<file path="config.mk">
export PLATFORM = ihp-sg13g2
export DESIGN_NAME = druaga_input_ctrl
export DESIGN_NICKNAME = d
export VERILOG_FILES = /design/src/rtl/druaga_input_pkg.sv /design/src/rtl/druaga_key_decode.sv /design/src/rtl/druaga_input_ctrl.sv
export SDC_FILE = /design/constraint.sdc
export NUM_CORES = 1
export LEC_CHECK = 0
export ABC_AREA = 1
export BUFFER_PORTS_ARGS = -buffer_cell sg13g2_buf_4
export CAP_MARGIN = 10
export CORE_ASPECT_RATIO = 0.6
export CORE_MARGIN = 20
export CORE_UTILIZATION = 50
export DETAILED_ROUTE_END_ITERATION = 10
export PLACE_DENSITY = 0.85
export SKIP_LAST_GASP = 1
export SYNTH_ARGS = -nofsm -noshare
export SYNTH_HDL_FRONTEND = slang
export SYNTH_SLANG_ARGS = --single-unit
</file>
<file path="constraint.sdc">
create_clock -name MCLK -period 4.5 [get_ports MCLK]
set_clock_uncertainty 0.2 [all_clocks]
set_input_delay 0.9 -clock MCLK [delete_from_list [all_inputs] [get_ports MCLK]]
set_output_delay 0.9 -clock MCLK [all_outputs]
set_load 0.01 [all_outputs]
</file>
<file path="src/rtl/druaga_input_pkg.sv">
// druaga_input_pkg: shared constants for the Druaga input controller.
//   - PS/2 scan codes recognised by the key decoder
//   - JOY bit indices for the 16-bit joystick words
//   - flag-vector bit indices (18 key flags)
//   - coin pulse FSM state type
package druaga_input_pkg;

  // Scan codes; the four direction keys match with or without the extended prefix
  localparam logic [7:0] SC_UP      = 8'h75;
  localparam logic [7:0] SC_DOWN    = 8'h72;
  localparam logic [7:0] SC_LEFT    = 8'h6B;
  localparam logic [7:0] SC_RIGHT   = 8'h74;
  localparam logic [7:0] SC_TRIG1   = 8'h29;
  localparam logic [7:0] SC_TRIG2   = 8'h14;
  localparam logic [7:0] SC_F1      = 8'h05;
  localparam logic [7:0] SC_F2      = 8'h06;
  localparam logic [7:0] SC_START1  = 8'h16;
  localparam logic [7:0] SC_START2  = 8'h1E;
  localparam logic [7:0] SC_COIN1   = 8'h2E;
  localparam logic [7:0] SC_COIN2   = 8'h36;
  localparam logic [7:0] SC_UP2     = 8'h2D;
  localparam logic [7:0] SC_DOWN2   = 8'h2B;
  localparam logic [7:0] SC_LEFT2   = 8'h23;
  localparam logic [7:0] SC_RIGHT2  = 8'h34;
  localparam logic [7:0] SC_TRIG1_2 = 8'h1C;
  localparam logic [7:0] SC_TRIG2_2 = 8'h1B;

  // JOY word bit positions
  localparam int unsigned JOY_RIGHT  = 0;
  localparam int unsigned JOY_LEFT   = 1;
  localparam int unsigned JOY_DOWN   = 2;
  localparam int unsigned JOY_UP     = 3;
  localparam int unsigned JOY_TRIG1  = 4;
  localparam int unsigned JOY_TRIG2  = 5;
  localparam int unsigned JOY_START1 = 6;
  localparam int unsigned JOY_START2 = 7;
  localparam int unsigned JOY_COIN   = 8;

  // Key flag vector bit positions
  localparam logic [4:0] FL_UP      = 5'd0;
  localparam logic [4:0] FL_DOWN    = 5'd1;
  localparam logic [4:0] FL_LEFT    = 5'd2;
  localparam logic [4:0] FL_RIGHT   = 5'd3;
  localparam logic [4:0] FL_TRIG1   = 5'd4;
  localparam logic [4:0] FL_TRIG2   = 5'd5;
  localparam logic [4:0] FL_F1      = 5'd6;
  localparam logic [4:0] FL_F2      = 5'd7;
  localparam logic [4:0] FL_START1  = 5'd8;
  localparam logic [4:0] FL_START2  = 5'd9;
  localparam logic [4:0] FL_COIN1   = 5'd10;
  localparam logic [4:0] FL_COIN2   = 5'd11;
  localparam logic [4:0] FL_UP2     = 5'd12;
  localparam logic [4:0] FL_DOWN2   = 5'd13;
  localparam logic [4:0] FL_LEFT2   = 5'd14;
  localparam logic [4:0] FL_RIGHT2  = 5'd15;
  localparam logic [4:0] FL_TRIG1_2 = 5'd16;
  localparam logic [4:0] FL_TRIG2_2 = 5'd17;

  typedef enum logic [1:0] {
    ST_IDLE  = 2'd0,
    ST_PULSE = 2'd1,
    ST_GAP   = 2'd2
  } coin_state_t;

endpackage

</file>
<file path="src/rtl/druaga_key_decode.sv">
// druaga_key_decode: PS/2 key event detection and key flag registers.
//   i_clk     : clock (rising edge)
//   i_reset   : synchronous active-high reset
//   i_ps2_key : [10] toggle, [9] pressed, [8] extended, [7:0] scan code
//   o_flags   : 18 key-held flags, indexed by FL_* in druaga_input_pkg
module druaga_key_decode
  import druaga_input_pkg::*;
(
  input  logic        i_clk,
  input  logic        i_reset,
  input  logic [10:0] i_ps2_key,
  output logic [17:0] o_flags
);

  logic        r_toggle;
  logic [17:0] r_flags;
  logic        w_event;
  logic        w_hit;
  logic [4:0]  w_idx;
  logic        w_ext;
  logic [7:0]  w_code;

  assign w_ext   = i_ps2_key[8];
  assign w_code  = i_ps2_key[7:0];
  assign w_event = i_ps2_key[10] ^ r_toggle;
  assign o_flags = r_flags;

  always_comb begin
    w_hit = 1'b0;
    w_idx = '0;
    case (w_code)
      SC_UP:      begin w_hit = 1'b1;   w_idx = FL_UP;      end
      SC_DOWN:    begin w_hit = 1'b1;   w_idx = FL_DOWN;    end
      SC_LEFT:    begin w_hit = 1'b1;   w_idx = FL_LEFT;    end
      SC_RIGHT:   begin w_hit = 1'b1;   w_idx = FL_RIGHT;   end
      SC_TRIG1:   begin w_hit = !w_ext; w_idx = FL_TRIG1;   end
      SC_TRIG2:   begin w_hit = !w_ext; w_idx = FL_TRIG2;   end
      SC_F1:      begin w_hit = !w_ext; w_idx = FL_F1;      end
      SC_F2:      begin w_hit = !w_ext; w_idx = FL_F2;      end
      SC_START1:  begin w_hit = !w_ext; w_idx = FL_START1;  end
      SC_START2:  begin w_hit = !w_ext; w_idx = FL_START2;  end
      SC_COIN1:   begin w_hit = !w_ext; w_idx = FL_COIN1;   end
      SC_COIN2:   begin w_hit = !w_ext; w_idx = FL_COIN2;   end
      SC_UP2:     begin w_hit = !w_ext; w_idx = FL_UP2;     end
      SC_DOWN2:   begin w_hit = !w_ext; w_idx = FL_DOWN2;   end
      SC_LEFT2:   begin w_hit = !w_ext; w_idx = FL_LEFT2;   end
      SC_RIGHT2:  begin w_hit = !w_ext; w_idx = FL_RIGHT2;  end
      SC_TRIG1_2: begin w_hit = !w_ext; w_idx = FL_TRIG1_2; end
      SC_TRIG2_2: begin w_hit = !w_ext; w_idx = FL_TRIG2_2; end
      default:    begin w_hit = 1'b0;   w_idx = '0;         end
    endcase
  end

  // The toggle copy also loads during reset so a stale toggle never fires an event
  always_ff @(posedge i_clk) begin
    r_toggle <= i_ps2_key[10];
    if (i_reset) begin
      r_flags <= '0;
    end else if (w_event && w_hit) begin
      r_flags[w_idx] <= i_ps2_key[9];
    end
  end

endmodule

</file>
<file path="src/rtl/druaga_input_ctrl.sv">
// druaga_input_ctrl: merges PS/2 keys and two joysticks into the arcade
// input ports, sampled once per frame, with optional coin pulse shaping.
//   MCLK     : clock (rising edge)
//   RESET    : synchronous active-high reset
//   PS2_KEY  : [10] toggle, [9] pressed, [8] extended, [7:0] scan code
//   JOY1/2   : [0] R [1] L [2] D [3] U [4] trig1 [5] trig2 [6] st1 [7] st2 [8] coin
//   CABINET  : 1 = cocktail (player-2 controls not merged into player 1)
//   VBLK     : vertical blank
//   INP0     : P1 {trig2,trig1,left,down,right,up}
//   INP1     : P2, same order
//   INP2     : {coin,start2,start1}
//   CREDQ    : pending coin credits
// Macro DRUAGA_COIN_PULSE_EN: when defined, coin edges queue credits that are
// replayed as fixed-length pulses; otherwise coin is sampled like other bits.
module druaga_input_ctrl
  import druaga_input_pkg::*;
#(
  parameter int COIN_FRAMES = 4,
  parameter int COIN_GAP    = 4
) (
  input  logic        MCLK,
  input  logic        RESET,
  input  logic [10:0] PS2_KEY,
  input  logic [15:0] JOY1,
  input  logic [15:0] JOY2,
  input  logic        CABINET,
  input  logic        VBLK,
  output logic [5:0]  INP0,
  output logic [5:0]  INP1,
  output logic [2:0]  INP2,
  output logic [1:0]  CREDQ
);

  logic [17:0] w_flags;
  logic [5:0]  w_p1;
  logic [5:0]  w_p2;
  logic        w_start1;
  logic        w_start2;
  logic        w_coin;
  logic        w_vblk_rise;
  logic        w_unused_joy;
  logic        r_vblk;
  logic        r_sample;
  logic [5:0]  r_inp0;
  logic [5:0]  r_inp1;
  logic [1:0]  r_start;

  druaga_key_decode u_key (
    .i_clk     (MCLK),
    .i_reset   (RESET),
    .i_ps2_key (PS2_KEY),
    .o_flags   (w_flags)
  );

  assign w_unused_joy = ^{JOY1[15:9], JOY2[15:9]};

  assign w_p2 = {w_flags[FL_TRIG2_2] | JOY2[JOY_TRIG2],
                 w_flags[FL_TRIG1_2] | JOY2[JOY_TRIG1],
                 w_flags[FL_LEFT2]   | JOY2[JOY_LEFT],
                 w_flags[FL_DOWN2]   | JOY2[JOY_DOWN],
                 w_flags[FL_RIGHT2]  | JOY2[JOY_RIGHT],
                 w_flags[FL_UP2]     | JOY2[JOY_UP]};

  assign w_p1 = {w_flags[FL_TRIG2] | JOY1[JOY_TRIG2],
                 w_flags[FL_TRIG1] | JOY1[JOY_TRIG1],
                 w_flags[FL_LEFT]  | JOY1[JOY_LEFT],
                 w_flags[FL_DOWN]  | JOY1[JOY_DOWN],
                 w_flags[FL_RIGHT] | JOY1[JOY_RIGHT],
                 w_flags[FL_UP]    | JOY1[JOY_UP]} | (CABINET ? 6'b0 : w_p2);

  assign w_start1 = w_flags[FL_F1] | w_flags[FL_START1] | JOY1[JOY_START1] | JOY2[JOY_START1];
  assign w_start2 = w_flags[FL_F2] | w_flags[FL_START2] | JOY1[JOY_START2] | JOY2[JOY_START2];
  assign w_coin   = w_flags[FL_F1] | w_flags[FL_F2] | w_flags[FL_COIN1] | w_flags[FL_COIN2]
                  | JOY1[JOY_COIN] | JOY2[JOY_COIN];

  assign w_vblk_rise = VBLK & ~r_vblk;

  // Sample one cycle after the VBLK rise is seen; outputs read registered flags,
  // so a key event landing on the sample cycle shows up at the following frame.
  always_ff @(posedge MCLK) begin
    if (RESET) begin
      r_vblk   <= 1'b0;
      r_sample <= 1'b0;
      r_inp0   <= '0;
      r_inp1   <= '0;
      r_start  <= '0;
    end else begin
      r_vblk   <= VBLK;
      r_sample <= w_vblk_rise;
      if (r_sample) begin
        r_inp0  <= w_p1;
        r_inp1  <= w_p2;
        r_start <= {w_start2, w_start1};
      end
    end
  end

  assign INP0 = r_inp0;
  assign INP1 = r_inp1;

`ifdef DRUAGA_COIN_PULSE_EN
  localparam int CNT_MAX = (COIN_FRAMES > COIN_GAP) ? COIN_FRAMES : COIN_GAP;
  localparam int CNT_W   = $clog2(CNT_MAX + 1);

  coin_state_t      r_state;
  logic [CNT_W-1:0] r_cnt;
  logic [1:0]       r_credq;
  logic             r_coin_out;
  logic             r_coin_prev;
  logic             w_coin_rise;
  logic             w_dec;

  assign w_coin_rise = w_coin & ~r_coin_prev;
  assign w_dec       = r_sample && (r_state == ST_IDLE) && (r_credq != 2'd0);

  // r_coin_prev keeps tracking through reset so a held coin does not credit on release of reset
  always_ff @(posedge MCLK) begin
    r_coin_prev <= w_coin;
    if (RESET) begin
      r_state    <= ST_IDLE;
      r_cnt      <= '0;
      r_credq    <= '0;
      r_coin_out <= 1'b0;
    end else begin
      if (w_coin_rise && !w_dec) begin
        r_credq <= (r_credq == 2'd3) ? 2'd3 : r_credq + 2'd1;
      end else if (!w_coin_rise && w_dec) begin
        r_credq <= r_credq - 2'd1;
      end
      if (r_sample) begin
        case (r_state)
          ST_IDLE: begin
            if (r_credq != 2'd0) begin
              r_state    <= ST_PULSE;
              r_coin_out <= 1'b1;
              r_cnt      <= CNT_W'(COIN_FRAMES - 1);
            end
          end
          ST_PULSE: begin
            if (r_cnt == '0) begin
              r_state    <= ST_GAP;
              r_coin_out <= 1'b0;
              r_cnt      <= CNT_W'(COIN_GAP - 1);
            end else begin
              r_cnt <= r_cnt - 1'b1;
            end
          end
          ST_GAP: begin
            if (r_cnt == '0) begin
              r_state <= ST_IDLE;
            end else begin
              r_cnt <= r_cnt - 1'b1;
            end
          end
          default: begin
            r_state    <= ST_IDLE;
            r_coin_out <= 1'b0;
          end
        endcase
      end
    end
  end

  assign INP2  = {r_coin_out, r_start};
  assign CREDQ = r_credq;
`else
  localparam int UNUSED_CFG = COIN_FRAMES + COIN_GAP;

  logic r_coin_smp;

  always_ff @(posedge MCLK) begin
    if (RESET) begin
      r_coin_smp <= 1'b0;
    end else if (r_sample) begin
      r_coin_smp <= w_coin;
    end
  end

  assign INP2  = {r_coin_smp, r_start};
  assign CREDQ = 2'd0;
`endif

endmodule

</file>
<file path="ihp-sg13g2_excerpts/config.mk">
# Excerpt of ihp-sg13g2/config.mk
# The design's config.mk overrides what is set with ?=.
export DONT_USE_CELLS += \
sg13g2_lgcp_1 \
sg13g2_sighold \
sg13g2_slgcp_1 \
sg13g2_dfrbp_2
export IO_PLACER_V ?= Metal2
export IO_PLACER_H ?= Metal3
export CORE_MARGIN ?= 17.5
export PLACE_DENSITY ?= 0.65
export MIN_ROUTING_LAYER    ?= Metal2
export MAX_ROUTING_LAYER    ?= Metal5
</file>
<file path="ihp-sg13g2_excerpts/tech.lef">
# Excerpt of ihp-sg13g2/lef/sg13g2_tech.lef
LAYER Metal2
  TYPE ROUTING ;
  DIRECTION VERTICAL ;
  PITCH 0.48 ;
  WIDTH 0.20 ;
END Metal2
LAYER Metal3
  TYPE ROUTING ;
  DIRECTION HORIZONTAL ;
  PITCH 0.42 ;
  WIDTH 0.20 ;
END Metal3
LAYER Metal4
  TYPE ROUTING ;
  DIRECTION VERTICAL ;
  PITCH 0.48 ;
  WIDTH 0.20 ;
END Metal4
LAYER Metal5
  TYPE ROUTING ;
  DIRECTION HORIZONTAL ;
  PITCH 0.42 ;
  WIDTH 0.20 ;
END Metal5
# Excerpt of ihp-sg13g2/lef/sg13g2_stdcell.lef
SITE CoreSite
  CLASS CORE ;
  SIZE 0.48 BY 3.78 ;
END CoreSite
</file>
<file path="ihp-sg13g2_excerpts/setRC.tcl">
# Excerpt of ihp-sg13g2/setRC.tcl
# kohm/um and pF/um, for estimates until the routed wires are extracted.
set_layer_rc -layer Metal2 -resistance 2.53519E-03 -capacitance 1.69121E-04
set_layer_rc -layer Metal3 -resistance 1.54329E-03 -capacitance 1.82832E-04
set_layer_rc -layer Metal4 -resistance 6.31424E-04 -capacitance 1.66454E-04
set_layer_rc -layer Metal5 -resistance 6.84051E-04 -capacitance 8.57431E-05
set_wire_rc -signal -resistance 2.07259E-03 -capacitance 1.73072E-04
set_wire_rc -clock -resistance 2.48603E-03 -capacitance 1.44812E-04
</file>
<file path="ihp-sg13g2_excerpts/cells.lib">
/* An excerpt, not the whole library; the values are those that the flow read. It holds, for a
   selection of cell families, the type with the most total area after synthesis. Some cells of the
   worst setup path after synthesis are included. Delay tables are given for some arcs of that path,
   cut to the rows and columns near its slews and loads. Other cells, attributes and tables are
   omitted. */
/* ihp-sg13g2/lib/sg13g2_stdcell_typ_1p20V_25C.lib */
library (sg13g2_stdcell_typ_1p20V_25C) {
  delay_model : table_lookup;
  capacitive_load_unit (1,pf);
  leakage_power_unit : "1pW";
  time_unit : "1ns";
  voltage_unit : "1V";
  nom_temperature : 25;
  nom_voltage : 1.2;
  operating_conditions (sg13g2_stdcell_typ_1p20V_25C) {
    process : 1;
    temperature : 25;
    voltage : 1.2;
  }
  lu_table_template (TIMING_DELAY_7x7ds1) {
    variable_1 : input_net_transition;
    variable_2 : total_output_net_capacitance;
  }
  cell (sg13g2_buf_8) {
    area : 23.5872;
    pin (X) {
      direction : "output";
      function : "A";
      max_capacitance : 2.4;
      timing () {
        related_pin : "A";
        timing_sense : positive_unate;
        timing_type : combinational;
        cell_rise (TIMING_DELAY_7x7ds1) {
          index_1 ("0.0186, 0.0966, 0.174");
          index_2 ("0.001, 0.1872, 0.312");
          values ( \
            "0.0558704, 0.128711, 0.172578", \
            "0.0936785, 0.167695, 0.211413", \
            "0.118276, 0.194256, 0.23788" \
          );
        }
      }
    }
    pin (A) {
      direction : "input";
      capacitance : 0.00856578;
      rise_capacitance : 0.00870885;
      fall_capacitance : 0.00842272;
    }
  }
  cell (sg13g2_dfrbpq_1) {
    area : 48.9888;
    cell_leakage_power : 510.516;
    pin (Q) {
      direction : "output";
      function : "IQ";
      max_capacitance : 0.3;
    }
    pin (CLK) {
      direction : "input";
      capacitance : 0.00276968;
      rise_capacitance : 0.00296935;
      fall_capacitance : 0.00253673;
    }
    pin (D) {
      direction : "input";
      capacitance : 0.00141962;
      rise_capacitance : 0.00140953;
      fall_capacitance : 0.00142972;
    }
    pin (RESET_B) {
      direction : "input";
      capacitance : 0.00508666;
      rise_capacitance : 0.00509659;
      fall_capacitance : 0.00507838;
    }
    ff (IQ,IQN) {
      clear : "RESET_B'";
      clocked_on : "CLK";
      next_state : "D";
    }
  }
  cell (sg13g2_nand2_1) {
    area : 7.2576;
    cell_leakage_power : 81.2456;
    pin (Y) {
      direction : "output";
      function : "!(A*B)";
      max_capacitance : 0.3;
    }
    pin (A) {
      direction : "input";
      capacitance : 0.00288593;
      rise_capacitance : 0.00292764;
      fall_capacitance : 0.00284422;
    }
    pin (B) {
      direction : "input";
      capacitance : 0.00297812;
      rise_capacitance : 0.00309603;
      fall_capacitance : 0.0028602;
    }
  }
  cell (sg13g2_nand2_2) {
    area : 10.8864;
    pin (Y) {
      direction : "output";
      function : "!(A*B)";
      max_capacitance : 0.6;
      timing () {
        related_pin : "B";
        timing_sense : negative_unate;
        timing_type : combinational;
        cell_fall (TIMING_DELAY_7x7ds1) {
          index_1 ("0.0966, 0.174");
          index_2 ("0.001, 0.0468");
          values ( \
            "0.0573555, 0.170153", \
            "0.0707263, 0.201703" \
          );
        }
      }
    }
    pin (A) {
      direction : "input";
      capacitance : 0.00559162;
      rise_capacitance : 0.00568422;
      fall_capacitance : 0.00549903;
    }
    pin (B) {
      direction : "input";
      capacitance : 0.00571313;
      rise_capacitance : 0.00595231;
      fall_capacitance : 0.00547395;
    }
  }
  cell (sg13g2_nand2b_1) {
    area : 9.072;
    pin (Y) {
      direction : "output";
      function : "!(!A_N*B)";
      max_capacitance : 0.3;
      timing () {
        related_pin : "B";
        timing_sense : negative_unate;
        timing_type : combinational;
        cell_rise (TIMING_DELAY_7x7ds1) {
          index_1 ("0.0186, 0.0966");
          index_2 ("0.001, 0.0234");
          values ( \
            "0.0261567, 0.0904872", \
            "0.0523392, 0.133828" \
          );
        }
      }
    }
    pin (A_N) {
      direction : "input";
      capacitance : 0.00224218;
      rise_capacitance : 0.0022721;
      fall_capacitance : 0.00221226;
    }
    pin (B) {
      direction : "input";
      capacitance : 0.00302537;
      rise_capacitance : 0.00314371;
      fall_capacitance : 0.00290704;
    }
  }
  cell (sg13g2_nor2_1) {
    area : 7.2576;
    cell_leakage_power : 82.9235;
    pin (Y) {
      direction : "output";
      function : "!(A+B)";
      max_capacitance : 0.3;
      timing () {
        related_pin : "A";
        timing_sense : negative_unate;
        timing_type : combinational;
        cell_fall (TIMING_DELAY_7x7ds1) {
          index_1 ("0.0186, 0.0966");
          index_2 ("0.001, 0.0234, 0.039");
          values ( \
            "0.025147, 0.0766595, 0.111257", \
            "0.0514367, 0.123247, 0.160424" \
          );
        }
      }
    }
    pin (A) {
      direction : "input";
      capacitance : 0.00304068;
      rise_capacitance : 0.00301218;
      fall_capacitance : 0.00306918;
    }
    pin (B) {
      direction : "input";
      capacitance : 0.00291906;
      rise_capacitance : 0.00299277;
      fall_capacitance : 0.00284534;
    }
  }
  cell (sg13g2_nor2_2) {
    area : 10.8864;
    pin (Y) {
      direction : "output";
      function : "!(A+B)";
      max_capacitance : 0.3;
      timing () {
        related_pin : "A";
        timing_sense : negative_unate;
        timing_type : combinational;
        cell_rise (TIMING_DELAY_7x7ds1) {
          index_1 ("0.0186, 0.0966, 0.174");
          index_2 ("0.001, 0.0234");
          values ( \
            "0.0393946, 0.106203", \
            "0.0627281, 0.136898", \
            "0.0745904, 0.16073" \
          );
        }
      }
    }
    pin (A) {
      direction : "input";
      capacitance : 0.00580332;
      rise_capacitance : 0.0057576;
      fall_capacitance : 0.00584904;
    }
    pin (B) {
      direction : "input";
      capacitance : 0.00560432;
      rise_capacitance : 0.00575112;
      fall_capacitance : 0.00545751;
    }
  }
  cell (sg13g2_nor2b_2) {
    area : 12.7008;
    pin (Y) {
      direction : "output";
      function : "!(A+!B_N)";
      max_capacitance : 0.6;
      timing () {
        related_pin : "A";
        timing_sense : negative_unate;
        timing_type : combinational;
        cell_fall (TIMING_DELAY_7x7ds1) {
          index_1 ("0.0186, 0.0966");
          index_2 ("0.001, 0.0468");
          values ( \
            "0.0200522, 0.0762119", \
            "0.0392955, 0.122412" \
          );
        }
      }
      timing () {
        related_pin : "B_N";
        timing_sense : positive_unate;
        timing_type : combinational;
        cell_rise (TIMING_DELAY_7x7ds1) {
          index_1 ("0.0186, 0.0966");
          index_2 ("0.001, 0.0468, 0.078");
          values ( \
            "0.0785573, 0.213982, 0.30378", \
            "0.116584, 0.252127, 0.34221" \
          );
        }
      }
    }
    pin (A) {
      direction : "input";
      capacitance : 0.00567165;
      rise_capacitance : 0.00582798;
      fall_capacitance : 0.00551533;
    }
    pin (B_N) {
      direction : "input";
      capacitance : 0.00268047;
      rise_capacitance : 0.00272502;
      fall_capacitance : 0.00263592;
    }
  }
}
</file>
### After elaboration in Yosys (flattened, before gate mapping)

Cells that the tools add are included.

| storage, ports and cells | value |
|---|---|
| bits of input ports | 47 |
| register bits | 36 |
| output and inout bits | 17 |
| word-level logic and storage cells | 66 |

| cells by class | value |
|---|---|
| mux-type cells | 6 |
| eq/ne operators | 18 |
| bitwise gates (word level) | 27 |
| $lt $le $gt $ge | 2 |
| reduce and logical (&&, ||, !) cells | 5 |

Operators with widths:

| operator | count |
|---|---|
| $pmux 5 s17 | 1 |
| $eq 8x6->1 const B | 7 |
| $eq 8x5->1 const B | 5 |
| $eq 8x7->1 const B | 4 |
| $or 1x1->1 | 23 |
| $bwmux 18 | 1 |
| $eq 8x3->1 const B | 2 |
| $reduce_or 14->1 | 1 |
| $lt 5x6->1 const B | 1 |
| $mux 6 | 1 |
| $or 6x6->6 | 1 |
| $demux 1 s5 | 1 |
| $ge 5x1->1 const B | 1 |
| $reduce_or 4->1 | 1 |
| $logic_and 1x1->1 | 2 |
| $pmux 1 s2 | 1 |
| $and 1x1->1 | 1 |
| $logic_not 1->1 | 1 |
| $mux 1 | 1 |
| $not 1->1 | 1 |
| $xor 1x1->1 | 1 |

### Longest topological paths before layout

| logic depth | value |
|---|---|
| depth after elaboration | 7 |
| mapped depth | 15 |

### By module

A second synthesis with hierarchy kept.

| unflattened totals | value |
|---|---|
| cell total of the unflattened synthesis | 287 |
| area, all modules | 4171.3 µm² |

By module, submodules not included:

| module | times used | area an instance (µm²) | cells each | seq. area each (µm²) |
|---|---|---|---|---|
| druaga_key_decode | 1 | 2572.8 | 196 | 930.8 |
| druaga_input_ctrl | 1 | 1598.5 | 91 | 832.8 |

### Worst setup path before layout

Ideal clock, no wire load.

| path | value |
|---|---|
| kind | input to register |
| start | in PS2_KEY[6] |
| end | reg u_key.r_flags[16], in the netlist u_key.o_flags[16] |
| cell stages on the path | 14 |
| slack | 2.415 ns |
| buffers on the path | 2 |
| arrival | 1.766 ns |
| setup time | 0.120 ns |
| cell sequence | nor2_2 nand2_2 nor2_2 nor2_1 nand2_2 nor2b_2 nand2_2 nand2_2 nand2_2 buf_8 buf_16 nand3_1 nand2b_1 nor2b_2 |

| on the way | value |
|---|---|
| word-level cells in the longest chain between the ends | 7 |
| elaborated cells on any way between the ends | 29 |
| those cells by class | order compare: 2; eq/ne: 18; mux: 5; reduce/logical: 4 |

Ends and longest elaborated chain:

| item | line | source |
|---|---|---|
| from (decl) | druaga_input_ctrl.sv:23 | `input logic [10:0] PS2_KEY,` |
| $eq 8x5->1, or another cell as far along | druaga_key_decode.sv:31 | `case (w_code)` |
| $pmux 5 s17 | druaga_key_decode.sv:31 |  |
| $lt 5x6->1 (not written as such) or $ge 5x1->1 (tied branches) | druaga_key_decode.sv:60 | `r_flags[w_idx] <= i_ps2_key[9];` |
| $logic_and 1x1->1 (not written as such) | druaga_key_decode.sv:60 |  |
| $mux 1 (not written as such) | druaga_key_decode.sv:60 |  |
| $demux 1 s5 | druaga_key_decode.sv:60 |  |
| $bwmux 18 | druaga_key_decode.sv:60 |  |
| to (signal, indexed assignment) | druaga_key_decode.sv:60 |  |
| to (decl) | druaga_key_decode.sv:16 | `logic [17:0] r_flags;` |

Several ways; a longest one is shown, not always the timed one.
A chain may end at the register's enable or synchronous reset.

### Final worst setup path

| path | value |
|---|---|
| start | in PS2_KEY[2] |
| end | reg u_key.r_flags[8], in the netlist u_key.o_flags[8] |

The elaborated chain is that of the path after synthesis.

### The excerpt's cells in the synthesized netlist

Cells by type:

| cell | count | total area (µm²) |
|---|---|---|
| dfrbpq_1 | 36 | 1763.6 |
| nor2_1 | 42 | 304.8 |
| nand2_1 | 39 | 283.0 |
| nand2b_1 | 14 | 127.0 |
| nand2_2 | 9 | 98.0 |
| nor2b_2 | 7 | 88.9 |
| nor2_2 | 8 | 87.1 |
| buf_8 | 3 | 70.8 |
| other types (20) | 145 | 1293.7 |
| all cells | 303 | 4116.9 |

### Worst setup path after synthesis, arc by arc

Ideal clock, no wire load.

| launch | value |
|---|---|
| kind | input to register |
| arrival at the input port | 0.9000 ns |

Arc by arc:

| cell | arc | edges | input transition (ns) | load capacitance (pF) | cell delay (ns) | arrival at the output (ns) |
|---|---|---|---|---|---|---|
| nor2_2 | A->Y | fall->rise | 0.0000 | 0.0208 | 0.0915 | 0.9915 |
| nand2_2 | B->Y | rise->fall | 0.1013 | 0.0227 | 0.1121 | 1.1036 |
| nor2_2 | A->Y | fall->rise | 0.0844 | 0.0093 | 0.0860 | 1.1896 |
| nor2_1 | A->Y | rise->fall | 0.0615 | 0.0055 | 0.0522 | 1.2418 |
| nand2_2 | A->Y | fall->rise | 0.0396 | 0.0058 | 0.0331 | 1.2749 |
| nor2b_2 | A->Y | rise->fall | 0.0283 | 0.0055 | 0.0283 | 1.3032 |
| nand2_2 | B->Y | fall->rise | 0.0270 | 0.0087 | 0.0386 | 1.3417 |
| nand2_2 | A->Y | rise->fall | 0.0324 | 0.0055 | 0.0417 | 1.3834 |
| nand2_2 | A->Y | fall->rise | 0.0316 | 0.0087 | 0.0354 | 1.4188 |
| buf_8 | A->X | rise->rise | 0.0357 | 0.0522 | 0.0843 | 1.5031 |
| buf_16 | A->X | rise->rise | 0.0398 | 0.0292 | 0.0718 | 1.5749 |
| nand3_1 | A->Y | rise->fall | 0.0222 | 0.0029 | 0.0568 | 1.6316 |
| nand2b_1 | B->Y | fall->rise | 0.0628 | 0.0027 | 0.0467 | 1.6783 |
| nor2b_2 | B_N->Y | rise->rise | 0.0347 | 0.0014 | 0.0876 | 1.7660 |

| end of the path | value |
|---|---|
| arrival | 1.7660 ns |
| data required time | 4.1805 ns |
| slack | 2.4145 ns |

==> results.ini <==
[sta]
slew_headroom_pct=87.4
setup_violations=0
finalMaxSlewViolations=0
tns_ps=0
fin_ws_ps=1870
hold_viol=0
drv_fanout=0
fmax_ghz=0.380
finalCritPeriodShare_pct=58.4
whs_ps=41.4
fin_crit_ps=2630
rsz0062_at_grt=false
tightest_slew_ps=316

[grt]
grt_pass1_vias=2130
grt_pass1_wl_um=12800
antenna_found_initial=0
grt-ovfl-total=0
grt.total_usage_pct=6.41
grt_max_degree=9

[placed_design]
gp_congestion=0.514
place_ws_ps=1640
post-dp-hpwl_um=6600
io_buffers=47
place_area_um2=4980
placedCellCount=387

[synthesis]
postSynthAreaPerCell_um2=13.6
synth_cells=303
ys_seq_area_share_pct=42.8
yosysTopAreaCell=dfrbpq_1
synth_commonest_cells=nor2_1, nand2_1, dfrbpq_1
yosys_register_bits=36
synth_most_common_cell=nor2_1
synth_ff_type=dfrbpq_1
synthDominantCellAreaShare_pct=42.8
synth_area_leaders=dfrbpq_1, nor2_1, nand2_1
yosysWarnings=1
netlist_area_um2=4120
synth_cell_type_count=28

[floorplanning]
num_rows=17
nWellTaps=0
die-area_um2=17300
core_area_um2=7500
floorplan.initialDensity_pct=54.9
ios=64
die_h_um=110
chipWidth_um=157

[drt]
wl_metal2_um=4050
post_drt_wl_per_cell_um=19.5
dr_wl_metal3_um=3680
vias=2014
vias_per_cell=5.04
wl_metal4_um=65
drcViolationCount=0
first_pass_iters=4
wl_um=7790
dr.max_layer_used=Metal4
drt_iter0_markers=131
ant_nets=0

[worst_setup_path]
reg2reg_depth=8
critical_path_class=in -> reg
path_max_fanout=8
required_ps=4400
cp_data_arrival_time_ps=2530
cp-end-kind=flop
start_kind=input port

[hold_path]
hold_class=reg -> reg
whs_path_depth=1

[clock_network]
cts_root_buffer=buf_4
clockBufferDepth=2
cts_resized=0
htreeDepth=3
path_clk_slew_ps=40
cts_hold_buf=0
cts_buffers=9
clock_sink_count=36
cts_tree=done
clk_latency_ps=220
postCtsSetupRepairBufs=0

[cells_and_area]
antenna_cells=0
stdcell_count=400
drive_gt1_share_pct=21.3
fin_nets=445
finish.instance_area_um2=5130
area_delta_synth_final_pct=24.7

[power]
cellLeakagePower_nw=174
power_density_nw_per_um2=130
peakVddDrop_mv=1.34

[outcome]
status=completed

[flow_run]
cap_violations=0

-- worst max-delay path, stage by stage --
cell      delay [ps]
buf_4             80
inv_4             30
nor2_2            90
nand2_2          100
nor2_1           160
nor2_1            70
nand2_2           40
nor2b_2           30
nand2_2           40
nand2_2           40
nand2_2           60
buf_1            130
buf_1            150
buf_1            150
buf_1            160
nand3_1          120
nand2b_1          60
nor2b_2          100
-- worst paths after layout --
path	endpoint	slack (ps)	from
worst max register to register	u_key.o_flags[6]	2820	u_key.r_toggle
worst min-delay path	r_sample	40	r_vblk
worst min register to register	r_sample	40	r_vblk
worst max-delay path	u_key.o_flags[8]	1870	PS2_KEY[2]
-- logic make-up after synthesis --
kind of cell           Yosys count  synth area share [%]
AND/OR/NAND/NOR                189                  41.1
buffers and inverters           50                  9.70
flip-flops                      36                  42.8
AO/OA/AOI/OAI                   25                  5.64
other                            2                 0.353
XOR/XNOR                         1                 0.353
-- metal layers --
layer   track usage, %  up-vias
Metal5               0        -
Metal4               0        0
Metal3            10.9       18
Metal2            15.2      836
Metal1               -     1160
-- layout make-up --
type                    instances  area, µm²
clock inverters                 4       21.8
flip-flops and latches         36       1760
fillers                       394       2360
tie cells                      38        276
repair buffers                 66        820
clock buffers                   9        131
multi-input cells             215       1940
inverters                      32        181
-- flip-flops by register name, summed over array words and instances (netlist names) --
register        flops
u_key.o_flags      18
INP0                6
INP1                6
r_start             2
r_coin_smp          1
r_sample            1
r_vblk              1
u_key.r_toggle      1
-- power by group --
| group | switching, mW | internal [mW] | total (mW) |
|---|---|---|---|
| combinational | 0.0394 | 0.0323 | 0.0717 |
| sequential | 0.00374 | 0.443 | 0.447 |
| clock | 0.0743 | 0.0759 | 0.150 |
-- metrics by stage --
step | total power [mW] | util, %
5_1_grt | 0.694 | 68.5
4_1_cts | 0.672 | 68.5
6_report | 0.669 | 68.5
3_3_place_gp | 0.521 | 66.4
3_5_place_dp | 0.523 | 66.4
2_1_floorplan | 0.489 | -
-- layout by cell type (no fill, tap or decap), types with 8 or more instances in the layout --
| cell type | instances |
|---|---|
| buf_4 | 56 |
| nor2_1 | 42 |
| nand2_1 | 39 |
| dfrbpq_1 | 36 |
| tiehi | 36 |
| inv_1 | 34 |
| nand3_1 | 21 |
| buf_1 | 19 |
| nand4_1 | 18 |
| o21ai_1 | 16 |
| nand2b_1 | 14 |
| nor2b_1 | 12 |
| nand2_2 | 9 |
| nor3_1 | 8 |
| a21oi_1 | 8 |
| nor2_2 | 8 |
No activity file was read; power rests on OpenSTA's default activity.
